`src/rtl/spc_stack_if.sv`:
```
// Bus bundle for the subroutine return stack: push/pop/load controls
// from the microsequencer and the stack status returned to it.
interface spc_stack_if #(
    parameter int WIDTH = 19,
    parameter int AW    = 5
);
    logic             push;
    logic             pop;
    logic [WIDTH-1:0] din;
    logic             load_n;
    logic [AW-1:0]    ptr_in;
    logic             clr_err;
    logic [WIDTH-1:0] dout;
    logic [AW-1:0]    sptr;
    logic [AW:0]      cnt;
    logic             empty;
    logic             full;
    logic             ovf;
    logic             unf;

    modport master (
        output push, pop, din, load_n, ptr_in, clr_err,
        input  dout, sptr, cnt, empty, full, ovf, unf
    );

    modport slave (
        input  push, pop, din, load_n, ptr_in, clr_err,
        output dout, sptr, cnt, empty, full, ovf, unf
    );
endinterface

```
`src/rtl/spc_stack.sv`:
```
// Subroutine-PC return stack: wrapping pointer into a small register-file
// RAM, saturating occupancy count and sticky overflow/underflow flags.
module spc_stack #(
    parameter int WIDTH = 19,
    parameter int AW    = 5
) (
    input  logic        clk,
    input  logic        rst_n,
    spc_stack_if.slave  bus
);
    localparam int          DEPTH    = 2 ** AW;
    localparam logic [AW:0] CNT_FULL = (AW + 1)'(DEPTH);

    typedef enum logic [2:0] {
        OP_IDLE,
        OP_LOAD,
        OP_PUSH,
        OP_POP,
        OP_REPLACE
    } op_t;

    op_t              op;
    logic [WIDTH-1:0] mem [DEPTH];
    logic [AW-1:0]    sptr, sptr_next, waddr;
    logic [AW:0]      cnt, cnt_next;
    logic             ovf, unf, ovf_next, unf_next;
    logic             empty, full, we;

    assign empty = (cnt == '0);
    assign full  = (cnt == CNT_FULL);

    // A simultaneous push and pop on an empty stack has nothing to replace,
    // so it degrades to an ordinary push.
    always_comb begin
        op = OP_IDLE;
        if (!bus.load_n)
            op = OP_LOAD;
        else if (bus.push && bus.pop)
            op = empty ? OP_PUSH : OP_REPLACE;
        else if (bus.push)
            op = OP_PUSH;
        else if (bus.pop)
            op = OP_POP;
    end

    always_comb begin
        sptr_next = sptr;
        cnt_next  = cnt;
        ovf_next  = bus.clr_err ? 1'b0 : ovf;
        unf_next  = bus.clr_err ? 1'b0 : unf;
        we        = 1'b0;
        waddr     = sptr;
        case (op)
            OP_LOAD: sptr_next = bus.ptr_in;
            OP_PUSH: begin
                we        = 1'b1;
                waddr     = sptr + 1'b1;
                sptr_next = sptr + 1'b1;
                if (full)
                    ovf_next = 1'b1;
                else
                    cnt_next = cnt + 1'b1;
            end
            OP_POP: begin
                sptr_next = sptr - 1'b1;
                if (empty)
                    unf_next = 1'b1;
                else
                    cnt_next = cnt - 1'b1;
            end
            OP_REPLACE: we = 1'b1;
            default: ;
        endcase
    end

    always_ff @(posedge clk or negedge rst_n) begin
        if (!rst_n) begin
            sptr <= '0;
            cnt  <= '0;
            ovf  <= 1'b0;
            unf  <= 1'b0;
        end else begin
            sptr <= sptr_next;
            cnt  <= cnt_next;
            ovf  <= ovf_next;
            unf  <= unf_next;
        end
    end

    // RAM contents survive reset; writes are simply blocked while it is held.
    always_ff @(posedge clk) begin
        if (rst_n && we)
            mem[waddr] <= bus.din;
    end

    assign bus.dout  = empty ? '0 : mem[sptr];
    assign bus.sptr  = sptr;
    assign bus.cnt   = cnt;
    assign bus.empty = empty;
    assign bus.full  = full;
    assign bus.ovf   = ovf;
    assign bus.unf   = unf;
endmodule

```
`src/flat_wrapper.sv`:
```
// flat-port wrapper written by rule: the top's interface ports become plain ports
module spc_stack_flat 
#(
    parameter int WIDTH = 19,
    parameter int AW    = 5
)
  (clk, rst_n, bus_push, bus_pop, bus_din, bus_load_n, bus_ptr_in, bus_clr_err, bus_dout, bus_sptr, bus_cnt, bus_empty, bus_full, bus_ovf, bus_unf);
  spc_stack_if #(.WIDTH(WIDTH), .AW(AW)) bus_i ();
  input  logic clk;
  input  logic rst_n;
  input wire logic [$bits(bus_i.push)-1:0] bus_push;
  input wire logic [$bits(bus_i.pop)-1:0] bus_pop;
  input wire logic [$bits(bus_i.din)-1:0] bus_din;
  input wire logic [$bits(bus_i.load_n)-1:0] bus_load_n;
  input wire logic [$bits(bus_i.ptr_in)-1:0] bus_ptr_in;
  input wire logic [$bits(bus_i.clr_err)-1:0] bus_clr_err;
  output wire logic [$bits(bus_i.dout)-1:0] bus_dout;
  output wire logic [$bits(bus_i.sptr)-1:0] bus_sptr;
  output wire logic [$bits(bus_i.cnt)-1:0] bus_cnt;
  output wire logic [$bits(bus_i.empty)-1:0] bus_empty;
  output wire logic [$bits(bus_i.full)-1:0] bus_full;
  output wire logic [$bits(bus_i.ovf)-1:0] bus_ovf;
  output wire logic [$bits(bus_i.unf)-1:0] bus_unf;
  assign bus_i.push = bus_push;
  assign bus_i.pop = bus_pop;
  assign bus_i.din = bus_din;
  assign bus_i.load_n = bus_load_n;
  assign bus_i.ptr_in = bus_ptr_in;
  assign bus_i.clr_err = bus_clr_err;
  assign bus_dout = bus_i.dout;
  assign bus_sptr = bus_i.sptr;
  assign bus_cnt = bus_i.cnt;
  assign bus_empty = bus_i.empty;
  assign bus_full = bus_i.full;
  assign bus_ovf = bus_i.ovf;
  assign bus_unf = bus_i.unf;
  spc_stack #(.WIDTH(WIDTH), .AW(AW)) u_core (.clk(clk), .rst_n(rst_n), .bus(bus_i));
endmodule
```
`config.mk`:
```
export PLATFORM = ihp-sg13g2
export DESIGN_NAME = spc_stack_flat
export DESIGN_NICKNAME = d
export VERILOG_FILES = /design/src/rtl/spc_stack_if.sv /design/src/rtl/spc_stack.sv /design/src/flat_wrapper.sv
export SDC_FILE = /design/constraint.sdc
export NUM_CORES = 1
export LEC_CHECK = 0
export ABC_AREA = 1
export BUFFER_PORTS_ARGS = -buffer_cell sg13g2_buf_2
export CAP_MARGIN = 40
export CORE_MARGIN = 24
export CORE_UTILIZATION = 55
export CTS_BUF_LIST = sg13g2_buf_8 sg13g2_buf_16
export CTS_CLUSTER_SIZE = 4
export DETAILED_ROUTE_END_ITERATION = 10
export GPL_TIMING_DRIVEN = 0
export PLACE_DENSITY = 0.74
export SLEW_MARGIN = 25
export SYNTH_ARGS = -nofsm -noshare
export SYNTH_HDL_FRONTEND = slang
export SYNTH_SLANG_ARGS = --single-unit
```
`constraint.sdc`:
```
create_clock -name clk -period 2.6 [get_ports clk]
set_clock_uncertainty 0.1 [all_clocks]
set_input_delay 0.26 -clock clk [delete_from_list [all_inputs] [get_ports clk]]
set_output_delay 0.26 -clock clk [all_outputs]
set_load 0.05 [all_outputs]
```
==> out/metrics.cfg, run 1 <==
[status]
run_status = finished, violations left
violations = max-fanout violations, negative setup slack

[finish]
area_growth_pct = 33.9
fin_nets = 5367
layout-drive-gt1-share = 0.245
fin_util = 0.744
post-route-cell-area_um2 = 85000
insertedDiodeCount = 0
fillers = 4733
stdcell_count = 5341

[place]
dp_cells = 5072
placed_cell_area_um2 = 70900
dp_hpwl_mm = 194
port_buffers = 43
gp_congestion = 0.616

[synthesis]
yosysMostFrequentCell = nand2_1
post_synth_and_or_nand_nor_area_fraction = 0.329
yosysTopAreaCell = dfrbpq_1
synth_area_um2 = 63500
synth.area.mux_share = 0.00114
synth_cells = 4053
postSynthAreaPerCell_um2 = 15.7
synth_seq_area_share = 0.479
ys_ff_latch = 621
yosys.area_share.xor_xnor = 0.00183
synth_compound_area_frac = 0.0683
synth.area.top_cells = dfrbpq_1, nand3_1, nand2_1
synthTopCellsByCount = nand2_1, nand3_1, dfrbpq_1, nand2_2, a21oi_1
synth-warning-count = 1
synth_comb_area_leader = simple AND/OR/NAND/NOR gates
synth_ff_type = dfrbpq_1
synth.distinct_cells = 32
synth_top_area_frac = 0.479

[die]
die_y_um = 388
dieArea_um2 = 150000
tap_cells = 0
io_pins = 64
chipWidth_um = 388
coreArea_um2 = 114000
start_util = 0.556
rows = 89

[critical_path]
cp_max_fo = 8
end_kind = output port
cp_cell_sequence = buf_16 > nand2_2 > buf_8 > inv_8 > buf_1 > buf_8 > a21oi_1 > nand3_1 > nand3_1 > nand3_1 > and3_2 > buf_8
slowest_delay_ns = 0.31
required_ns = 2.24
worst_setup_path_start_kind = flip-flop
crit_slowest_cell = nand3_1
crit_type = flip-flop to output port
cp.arrival_ns = 2.34

[global_routing]
track_usage = 0.216
antenna_found_initial = 0
grt_pass1_wl_mm = 335
overflow = 0
grt_pass1_vias = 33900
grt_max_degree = 17

[sta]
final_max_slew_viol_count = 0
hold_ws_ns = 0.0585
min_period_ns = 2.70
worst_pin_slew_ns = 0.534
timing.fmax_mhz = 370
slew-limit-headroom = 0.787
rsz0062_at_grt = yes
period_share = 1.04
setup_violations = 12
finalHoldViolations = 0
fin_ws_ns = -0.105
drv_fanout = 1

[clock_network]
cts_tree = built
cts_buffers = 205
insertion_delay_ns = 0.41
cts_root_buf = buf_16
clk_pin_slew_ns = 0.02
cts.sinks = 621
h-tree-depth = 5
cts_buffer_depth = 4

[min_path]
min_path_type = primary input to flip-flop

[pwr]
power_density_nw_per_um2 = 487
switching_share = 0.257
comb_power_share = 0.204
clock_power_share = 0.387
peakVddDrop_uv = 11600
power.internal_mw = 30.7
seq_power_share = 0.409
p_leak_nw = 2660
power_mw = 41.4
switchingPower_mw = 10.7

[route]
routedWlPerCell_um = 48.3
first_iter_violations = 5647
wl_mm = 258
drc = 0
metal2_length_mm = 88.7
antenna_left = 0
wl_metal3_mm = 109
num_vias = 37200
wl_metal4_mm = 47.1
via_per_inst = 6.96
drtPass1Iterations = 6

[run]
cap_violations = 0

==> final cells by class <==
type / count / area [um2] / share of cell area
Sequential cell: 621 / 30400 / 0.358
Multi-Input combinational cell: 2859 / 25700 / 0.302
Clock buffer: 209 / 9480 / 0.112
Buffer: 409 / 7810 / 0.0919
Timing Repair Buffer: 473 / 6240 / 0.0734
Tie cell: 608 / 4410 / 0.0519
Inverter: 160 / 936 / 0.0110
Clock inverter: 2 / 12.7 / 0.000149
==> power groups by stage <==
stage / clock network [mW] / registers, mW / logic [mW]
4_1_cts: 15.8 / 16.8 / 7.71
3_5_place_dp: 0 / 16.9 / 6.62
3_3_place_gp: 0 / 16.8 / 6.03
6_report: 16.0 / 16.9 / 8.45
2_1_floorplan: 0 / 16.6 / 3.69
5_1_grt: 16.3 / 17.0 / 8.57
==> flip-flops by register name (all words and copies together) (netlist names) <==
name and flops:
u_core.bus.unf 1, u_core.bus.cnt 6, u_core.bus.ovf 1, u_core.mem 608, u_core.bus.sptr 5
==> worst paths after layout <==
kind                       cells past startpoint                             end  slack (ns)                      startpoint
max                                           12                    bus_dout[10]       -0.10  u_core.bus.sptr[0]$_DFFE_PN0P_
min                                            3     u_core.mem[4][12]$_DFFE_PP_        0.06                     bus_din[12]
max reg2reg                                   22    u_core.mem[19][13]$_DFFE_PP_        0.04   u_core.bus.cnt[3]$_DFFE_PN0P_
min reg2reg                                    2     u_core.mem[4][12]$_DFFE_PP_        0.18     u_core.mem[4][12]$_DFFE_PP_
max in group asynchronous                      2   u_core.bus.cnt[5]$_DFFE_PN0P_        2.19                           rst_n
min in group asynchronous                      2  u_core.bus.sptr[0]$_DFFE_PN0P_        0.14                           rst_n
==> cell families after synthesis <==
family	Yosys count
AND/OR/NAND/NOR	2386
flip-flops	621
buffers and inverters	572
AO/OA/AOI/OAI	461
XOR/XNOR	8
multiplexers	4
other	1
==> worst max-delay path, delay by kind of cell, from the launching register on <==
family                 cells  cell delay [ns]
AO/OA/AOI/OAI              1             0.09
buffers and inverters      6             0.79
flip-flops                 1             0.22
AND/OR/NAND/NOR            5             0.83
==> routing by layer <==
metal   vias to the layer above  track usage  share of wire
Metal3                     3733        0.350           0.42
Metal4                      850       0.0771           0.18
Metal2                    16800        0.423           0.34
Metal5                        -       0.0232          0.050
Metal1                    15800            -              -
==> placed cells by master, fill, tap and decap left out, types with 3 or more instances in the layout <==
master         instances
nand3b_1               5
and3_2                 4
mux2_1                 4
nor2_2                18
a21o_1                12
buf_1                319
nor2_1                42
nand2_1              902
nor3_2                14
buf_8                228
a21oi_2               19
buf_16               283
nand2b_1              74
nand4_1               24
a21oi_1              205
buf_4                108
dfrbpq_2               3
nor2b_2                4
nor3_1                 9
nor4_1                 3
nand2_2              468
nand3_1              798
buf_2                147
and3_1                 4
dlygate4sd3_1          6
tiehi                608
xnor2_1                6
a22oi_1               58
dfrbpq_1             618
o21ai_1              165
inv_8                  4
inv_1                153
inv_2                  3
nor2b_1               14
==> metrics by stage <==
step | TNS, ns | setup WS, ns
2_1_floorplan | 0 | 0.507
3_3_place_gp | -4.26 | -0.457
3_5_place_dp | -163.97 | -1.30
4_1_cts | -0.444 | -0.120
5_1_grt | -2.10 | -0.144
6_report | -0.484 | -0.105
==> timing repair <==
item                                   in CTS  in global routing
gates resized for setup                   565                149
cloned                                      0                  0
hold buffers                                6                  0
pin swaps                                  69                 68
setup endpoints to repair                 497                345
endpoints found under the hold margin       9                  0
setup buffers                              24                 35
Note: power is estimated with default switching activity, not from simulation.
==> run 2: changes to the inputs <==
==> constraint.sdc (replaced) <==
create_clock -name clk -period 2.6 [get_ports clk]
set_clock_uncertainty 0.1 [all_clocks]
set_input_delay 0.78 -clock clk [delete_from_list [all_inputs] [get_ports clk]]
set_output_delay 0.78 -clock clk [all_outputs]
set_load 0.05 [all_outputs]
==> run 2 against run 1 <==
  * First-iteration DRC count up 5.9%
  * Highest routed layer unchanged
  * Clock-buffer cell count is the same
  * Worst hold slack better by 0.12 ns
  * The run still ends with max-fanout violations, negative setup slack unresolved
  * Critical path type unchanged
  * Maximum frequency is 19% lower
  * Via count increased by 3.1%
==> out/metrics.cfg, run 2 (same netlist as run 1, synthesis figures left out) <==
[finish]
largest_register_ffs = 608  ; unchanged
layout-drive-gt1-share = 0.257  ; +0.0120
mostFrequentLayoutCell = nand2_1
area_growth_pct = 36.8
fin_nets = 5426  ; +1.1%
stdcell_count = 5400  ; +1.1%
fin_util = 0.761  ; +0.0162
largest_register = u_core.mem
reg_top3 = u_core.mem (608), u_core.bus.cnt (6), u_core.bus.sptr (5)
final_cell_mix = nand2_1, nand3_1, dfrbpq_1
fillers = 4474  ; -5.5%
insertedDiodeCount = 0  ; unchanged
post-route-cell-area_um2 = 86800  ; +2.2%

[pwr]
peakVddDrop_uv = 14900  ; +28%
power_density_nw_per_um2 = 484  ; -0.55%
p_leak_nw = 2620  ; -1.5%
power_mw = 42.1  ; +1.6%

[critical_path]
crit_type = flip-flop to output port
required_ns = 1.72  ; -0.52 ns
rr_endpoint = u_core.mem[29][8]$_DFFE_PP_
crit_slowest_cell = dfrbpq_2
crit_family = buffers and inverters
end_kind = output port
slowest_delay_ns = 0.25  ; -0.06 ns
cp.arrival_ns = 2.45  ; +0.11 ns
path_common_cell = buf_1
worst_setup_path_start_kind = flip-flop
cp_cell_sequence = buf_1 > buf_1 > buf_1 > buf_1 > buf_1 > buf_1 > buf_1 > buf_1 > buf_1 > buf_1 > buf_1 > buf_1 > nand2b_1 > nand3_1 > nand3_1 > and3_1 > o21ai_1 > a21oi_2 > buf_4
cp_max_fo = 5  ; -3
rr_startpoint = u_core.bus.sptr[1]$_DFFE_PN0P_
ff2ff_path_depth = 20  ; -9.1%
r2r_setup_slack_ns = -0.08  ; -0.12 ns
critPathBufInv = 13  ; +7

[global_routing]
antenna_found_initial = 0  ; unchanged
grt_pass1_vias = 34800  ; +2.4%
grt_pass1_wl_mm = 347  ; +3.5%
grt_max_degree = 17  ; unchanged
overflow = 0  ; unchanged
track_usage = 0.222  ; +0.00672

[sta]
finalHoldViolations = 0  ; unchanged
drv_fanout = 1  ; unchanged
final_max_slew_viol_count = 0  ; unchanged
slew-limit-headroom = 0.756  ; -0.0316
min_period_ns = 3.33  ; +0.623 ns
period_share = 1.28  ; +0.240
setup_tns_ns = -11.03  ; -10.55 ns
rsz0062_at_grt = yes
setup_violations = 28  ; +16
fin_ws_ns = -0.728  ; -0.623 ns
timing.fmax_mhz = 301  ; -19%
worst_pin_slew_ns = 0.613  ; +0.0792 ns

[clock_network]
insertion_delay_ns = 0.41  ; about the same
clk_pin_slew_ns = 0.02  ; about the same
cts_buffer_depth = 4  ; unchanged
cts_root_buf = buf_16
cts.sinks = 621  ; unchanged
cts_buffers = 205  ; unchanged
postCtsHoldBufs = 0  ; -6
cts_tree = built
h-tree-depth = 5  ; unchanged

[place]
gp_congestion = 0.625  ; +1.6%
dp_cells = 5072  ; unchanged
placed_cell_area_um2 = 70900  ; about the same
dp_hpwl_mm = 195  ; +0.32%
port_buffers = 43  ; unchanged

[min_path]
worstHoldEndpoint = u_core.mem[28][14]$_DFFE_PP_
hp-start = u_core.mem[28][14]$_DFFE_PP_
min_path_type = flip-flop to flip-flop
hold_path_depth = 2  ; -1

[status]
violations = max-fanout violations, negative setup slack
run_status = finished, violations left

[route]
wl_mm = 267  ; +3.6%
drtPass1Iterations = 5  ; -1
antenna_left = 0  ; unchanged
via_per_inst = 7.10  ; +2.0%
drc = 0  ; unchanged
num_vias = 38400  ; +3.1%
routedWlPerCell_um = 49.5  ; +2.5%
first_iter_violations = 5980  ; +5.9%

[die]
tap_cells = 0  ; unchanged
start_util = 0.556  ; unchanged
coreArea_um2 = 114000  ; unchanged
die_y_um = 388  ; unchanged
rows = 89  ; unchanged
dieArea_um2 = 150000  ; unchanged
chipWidth_um = 388  ; unchanged
io_pins = 64  ; unchanged

[run]
cap_violations = 0  ; unchanged

-- run 2: worst max path at each step --
stage | from | endpoint | slack (ns) | cells past startpoint
2_1_floorplan | u_core.bus.sptr[1]$_DFFE_PN0P_ | bus_dout[8] | 0.02 | 12
5_1_grt | u_core.bus.sptr[1]$_DFFE_PN0P_ | bus_dout[12] | -0.77 | 19
3_5_place_dp | u_core.bus.sptr[1]$_DFFE_PN0P_ | bus_dout[14] | -1.82 | 15
6_report | u_core.bus.sptr[1]$_DFFE_PN0P_ | bus_dout[12] | -0.73 | 19
3_3_place_gp | u_core.bus.sptr[0]$_DFFE_PN0P_ | bus_dout[14] | -1.03 | 12
4_1_cts | u_core.bus.sptr[1]$_DFFE_PN0P_ | bus_dout[10] | -0.73 | 16
-- run 2: per-stage QoR --
step	hold slack, ns	worst slack [ns]
2_1_floorplan	0.162	0.0208
3_3_place_gp	0.172	-1.03
3_5_place_dp	0.176	-1.82
4_1_cts	0.182	-0.729
5_1_grt	0.191	-0.773
6_report	0.183	-0.728
-- run 2: layout make-up --
type	count	area [um2]	area share
buffer	408	8100	0.0933
clock buffer	209	9480	0.109
clock inverter	2	12.7	0.000146
inverter	160	940	0.0108
multi-input combinational	2859	25800	0.297
sequential	621	30400	0.350
tie	608	4410	0.0508
timing repair buffer	533	7680	0.0884
-- run 2: power breakdown --
part	switching (mW)	total, mW	internal, mW
clock network	4.39	16.0	11.7
registers	1.08	17.0	15.9
logic	5.48	9.05	3.57
-- run 2: worst register-to-register path: stages (launching register included) --
cell and delay, ns:
dfrbpq_2 0.25, buf_2 0.12, nand2_2 0.07, buf_8 0.10, buf_8 0.09, buf_8 0.11, nor2_2 0.10, nand2_1 0.09
xnor2_1 0.08, nand3_1 0.15, nand2_2 0.06, buf_8 0.10, nand2_2 0.06, nor2_2 0.07, buf_8 0.11, buf_16 0.08
buf_2 0.21, buf_8 0.14, buf_2 0.16, nand3_1 0.17, nand2_1 0.12
-- run 2: metal layers --
layer   GRT usage  wire length (um)
Metal2      0.436             90100
Metal3      0.353            112000
Metal4     0.0888             53200
Metal5     0.0248             12500
-- run 2: timing repair --
action	4_1_cts	5_1_grt
setup buffers	72	51
gates resized for setup	701	154
pin swaps	102	75
gates cloned	0	0
setup endpoints to repair	492	448
==> run 3: changes to the inputs <==
--- a/config.mk
+++ b/config.mk
@@ -6,15 +6,15 @@
 export NUM_CORES = 1
 export LEC_CHECK = 0
 export ABC_AREA = 1
-export BUFFER_PORTS_ARGS = -buffer_cell sg13g2_buf_2
 export CAP_MARGIN = 40
 export CORE_MARGIN = 24
 export CORE_UTILIZATION = 55
 export CTS_BUF_LIST = sg13g2_buf_8 sg13g2_buf_16
 export CTS_CLUSTER_SIZE = 4
 export DETAILED_ROUTE_END_ITERATION = 10
+export DONT_BUFFER_PORTS = 1
 export GPL_TIMING_DRIVEN = 0
-export PLACE_DENSITY = 0.74
+export PLACE_DENSITY = 0.73
 export SLEW_MARGIN = 25
 export SYNTH_ARGS = -nofsm -noshare
 export SYNTH_HDL_FRONTEND = slang
==> run 3 against run 2 <==
  * The flow still finishes with violations (max-fanout violations, negative setup slack)
  * Utilization barely moved
  * Maximum frequency rose by 0.23%
  * Sequential power barely moved
  * Cell count fell by 1.1%
  * Routed wire length rose by 0.31%
  * Flip-flop and latch count did not move
  * Critical endpoint is now bus_dout[14]
  * Highest routed layer unchanged
==> out/metrics.cfg, run 3 (same netlist as run 1, synthesis figures left out) <==
[status]
run_status = finished, violations left
violations = max-fanout violations, negative setup slack

[critical_path]
end_kind = output port
rr_startpoint = u_core.bus.sptr[1]$_DFFE_PN0P_
r2r_setup_slack_ns = -0.02  ; +0.06 ns
crit_type = flip-flop to output port
cp_max_fo = 8  ; +3
crit_end = bus_dout[14]
rr_endpoint = u_core.mem[12][16]$_DFFE_PP_
crit_path_start = u_core.bus.sptr[1]$_DFFE_PN0P_
required_ns = 1.72  ; about the same
cp.arrival_ns = 2.44  ; about the same
ff2ff_path_depth = 18  ; -10%
worst_setup_path_start_kind = flip-flop

[global_routing]
antenna_found_initial = 0  ; unchanged
grt_pass1_vias = 33800  ; -2.7%
track_usage = 0.221  ; -0.00134
grt_max_degree = 17  ; unchanged
overflow = 0  ; unchanged
grt_pass1_wl_mm = 343  ; -0.98%

[route]
num_vias = 38400  ; +0.076%
routedWlPerCell_um = 50.2  ; +1.4%
metal2_length_mm = 92.3  ; +2.5%
wl_metal4_mm = 51.8  ; -2.7%
antenna_left = 0  ; unchanged
wl_mm = 268  ; +0.31%
drc = 0  ; unchanged
first_iter_violations = 5693  ; -4.8%
drtPass1Iterations = 5  ; unchanged
via_per_inst = 7.18  ; +1.1%
wl_metal3_mm = 111  ; -0.78%

[die]
io_pins = 64  ; unchanged
chipWidth_um = 388  ; unchanged
coreArea_um2 = 114000  ; unchanged
tap_cells = 0  ; unchanged
die_y_um = 388  ; unchanged
start_util = 0.556  ; unchanged
dieArea_um2 = 150000  ; unchanged
rows = 89  ; unchanged

[place]
pre_cts_ws_ns = -2.04  ; -0.226 ns
dp_hpwl_mm = 197  ; +0.88%
gp_congestion = 0.627  ; +0.26%
port_buffers = 0  ; -100%

[clock_network]
clk_pin_slew_ns = 0.02  ; about the same
insertion_delay_ns = 0.41  ; about the same
postCtsHoldBufs = 0  ; unchanged
cts_tree = built
h-tree-depth = 5  ; unchanged
cts_buffers = 205  ; unchanged
cts.sinks = 621  ; unchanged
cts_root_buf = buf_16
cts_buffer_depth = 4  ; unchanged

[finish]
layout-drive-gt1-share = 0.260  ; +0.00330
final_cell_mix = nand2_1, nand3_1, dfrbpq_1
mostFrequentLayoutCell = nand2_1
reg_top3 = u_core.mem (608), u_core.bus.cnt (6), u_core.bus.sptr (5)
fin_nets = 5369  ; -1.1%
largest_register_ffs = 608  ; unchanged
fillers = 4465  ; -0.20%
largest_register = u_core.mem
area_growth_pct = 36.8  ; about the same
insertedDiodeCount = 0  ; unchanged

[sta]
drv_fanout = 1  ; unchanged
worst_pin_slew_ns = 0.660  ; +0.0473 ns
timing.fmax_mhz = 301  ; +0.23%
min_period_ns = 3.32  ; -0.00752 ns
fin_ws_ns = -0.720  ; +0.00752 ns
rsz0062_at_grt = yes
setup_tns_ns = -12.39  ; -1.36 ns
finalHoldViolations = 0  ; unchanged
setup_violations = 21  ; -25%
slew-limit-headroom = 0.737  ; -0.0189
final_max_slew_viol_count = 0  ; unchanged
period_share = 1.28  ; -0.00289

[min_path]
min_path_type = flip-flop to flip-flop

[pwr]
p_leak_nw = 2620  ; +0.32%
peakVddDrop_uv = 19200  ; +29%
power_density_nw_per_um2 = 482  ; -0.56%

[run]
cap_violations = 0  ; unchanged

==> run 3: cell count changes in the layout (fill, tap and decap cells not counted), moves of 5 or more <==
cell,change
a21oi_1,-5
nand2_1,-6
buf_16,+12
dfrbpq_1,-7
buf_2,-25
buf_8,-10
buf_4,+11
a21oi_2,+5
nand2_2,+6
dfrbpq_2,+7
buf_1,-45
==> run 3: area by class of cell <==
type | instances | area, um2 | area share
Clock inverter | 2 | 12.7 | 0.000146
Inverter | 160 | 994 | 0.0115
Clock buffer | 209 | 9480 | 0.109
Buffer | 408 | 8170 | 0.0941
Timing Repair Buffer | 476 | 7530 | 0.0867
Multi-Input combinational cell | 2859 | 25800 | 0.297
Tie cell | 608 | 4410 | 0.0508
Sequential cell | 621 | 30400 | 0.351
==> run 3: critical path, cell delays in order (launching register included) <==
cell,delay (ns)
dfrbpq_2,0.27
buf_8,0.14
buf_16,0.08
nand2_2,0.14
inv_8,0.06
buf_16,0.08
buf_16,0.08
buf_16,0.08
buf_8,0.10
a22oi_1,0.16
nand3_1,0.07
nand3_1,0.36
nand3_1,0.12
and3_2,0.27
==> run 3: timing repair <==
action,in CTS,in global routing
pin swaps,96,104
gates cloned,0,0
resized for setup,636,316
setup endpoints to repair,590,569
setup buffers,52,69
==> run 3: through the flow <==
stage	instance area (um2)	cells	total power [mW]	utilization	hold slack, ns
after global routing	86800	5343	42.3	0.761	0.187
after detailed placement	70500	5027	23.4	0.618	0.177
final	86800	5343	41.8	0.761	0.183
after global placement	67900	4660	22.8	0.595	0.172
after CTS	84500	5289	40.4	0.740	0.184
after floorplan	67900	4660	20.3	-	0.162
==> run 3: worst min path at each step <==
stage,cells after the start,slack (ns),startpoint,to
2_1_floorplan,2,0.16,u_core.mem[14][17]$_DFFE_PP_,u_core.mem[14][17]$_DFFE_PP_
3_3_place_gp,2,0.17,u_core.mem[23][18]$_DFFE_PP_,u_core.mem[23][18]$_DFFE_PP_
3_5_place_dp,2,0.18,u_core.mem[22][15]$_DFFE_PP_,u_core.mem[22][15]$_DFFE_PP_
4_1_cts,2,0.18,u_core.mem[22][15]$_DFFE_PP_,u_core.mem[22][15]$_DFFE_PP_
5_1_grt,2,0.19,u_core.mem[22][15]$_DFFE_PP_,u_core.mem[22][15]$_DFFE_PP_
6_report,2,0.18,u_core.mem[30][9]$_DFFE_PP_,u_core.mem[30][9]$_DFFE_PP_
==> run 3: metal layers <==
metal | vias up | part of all wire | global-route usage
Metal4 | 901 | 0.19 | 0.0850
Metal2 | 17400 | 0.34 | 0.437
Metal5 | - | 0.050 | 0.0195
Metal3 | 4323 | 0.41 | 0.356
Metal1 | 15800 | - | -
==> run 3: where the power goes <==
part           internal [mW]  switching, mW
Combinational           3.40           5.33
Sequential              15.9           1.16
Clock                   11.7           4.38
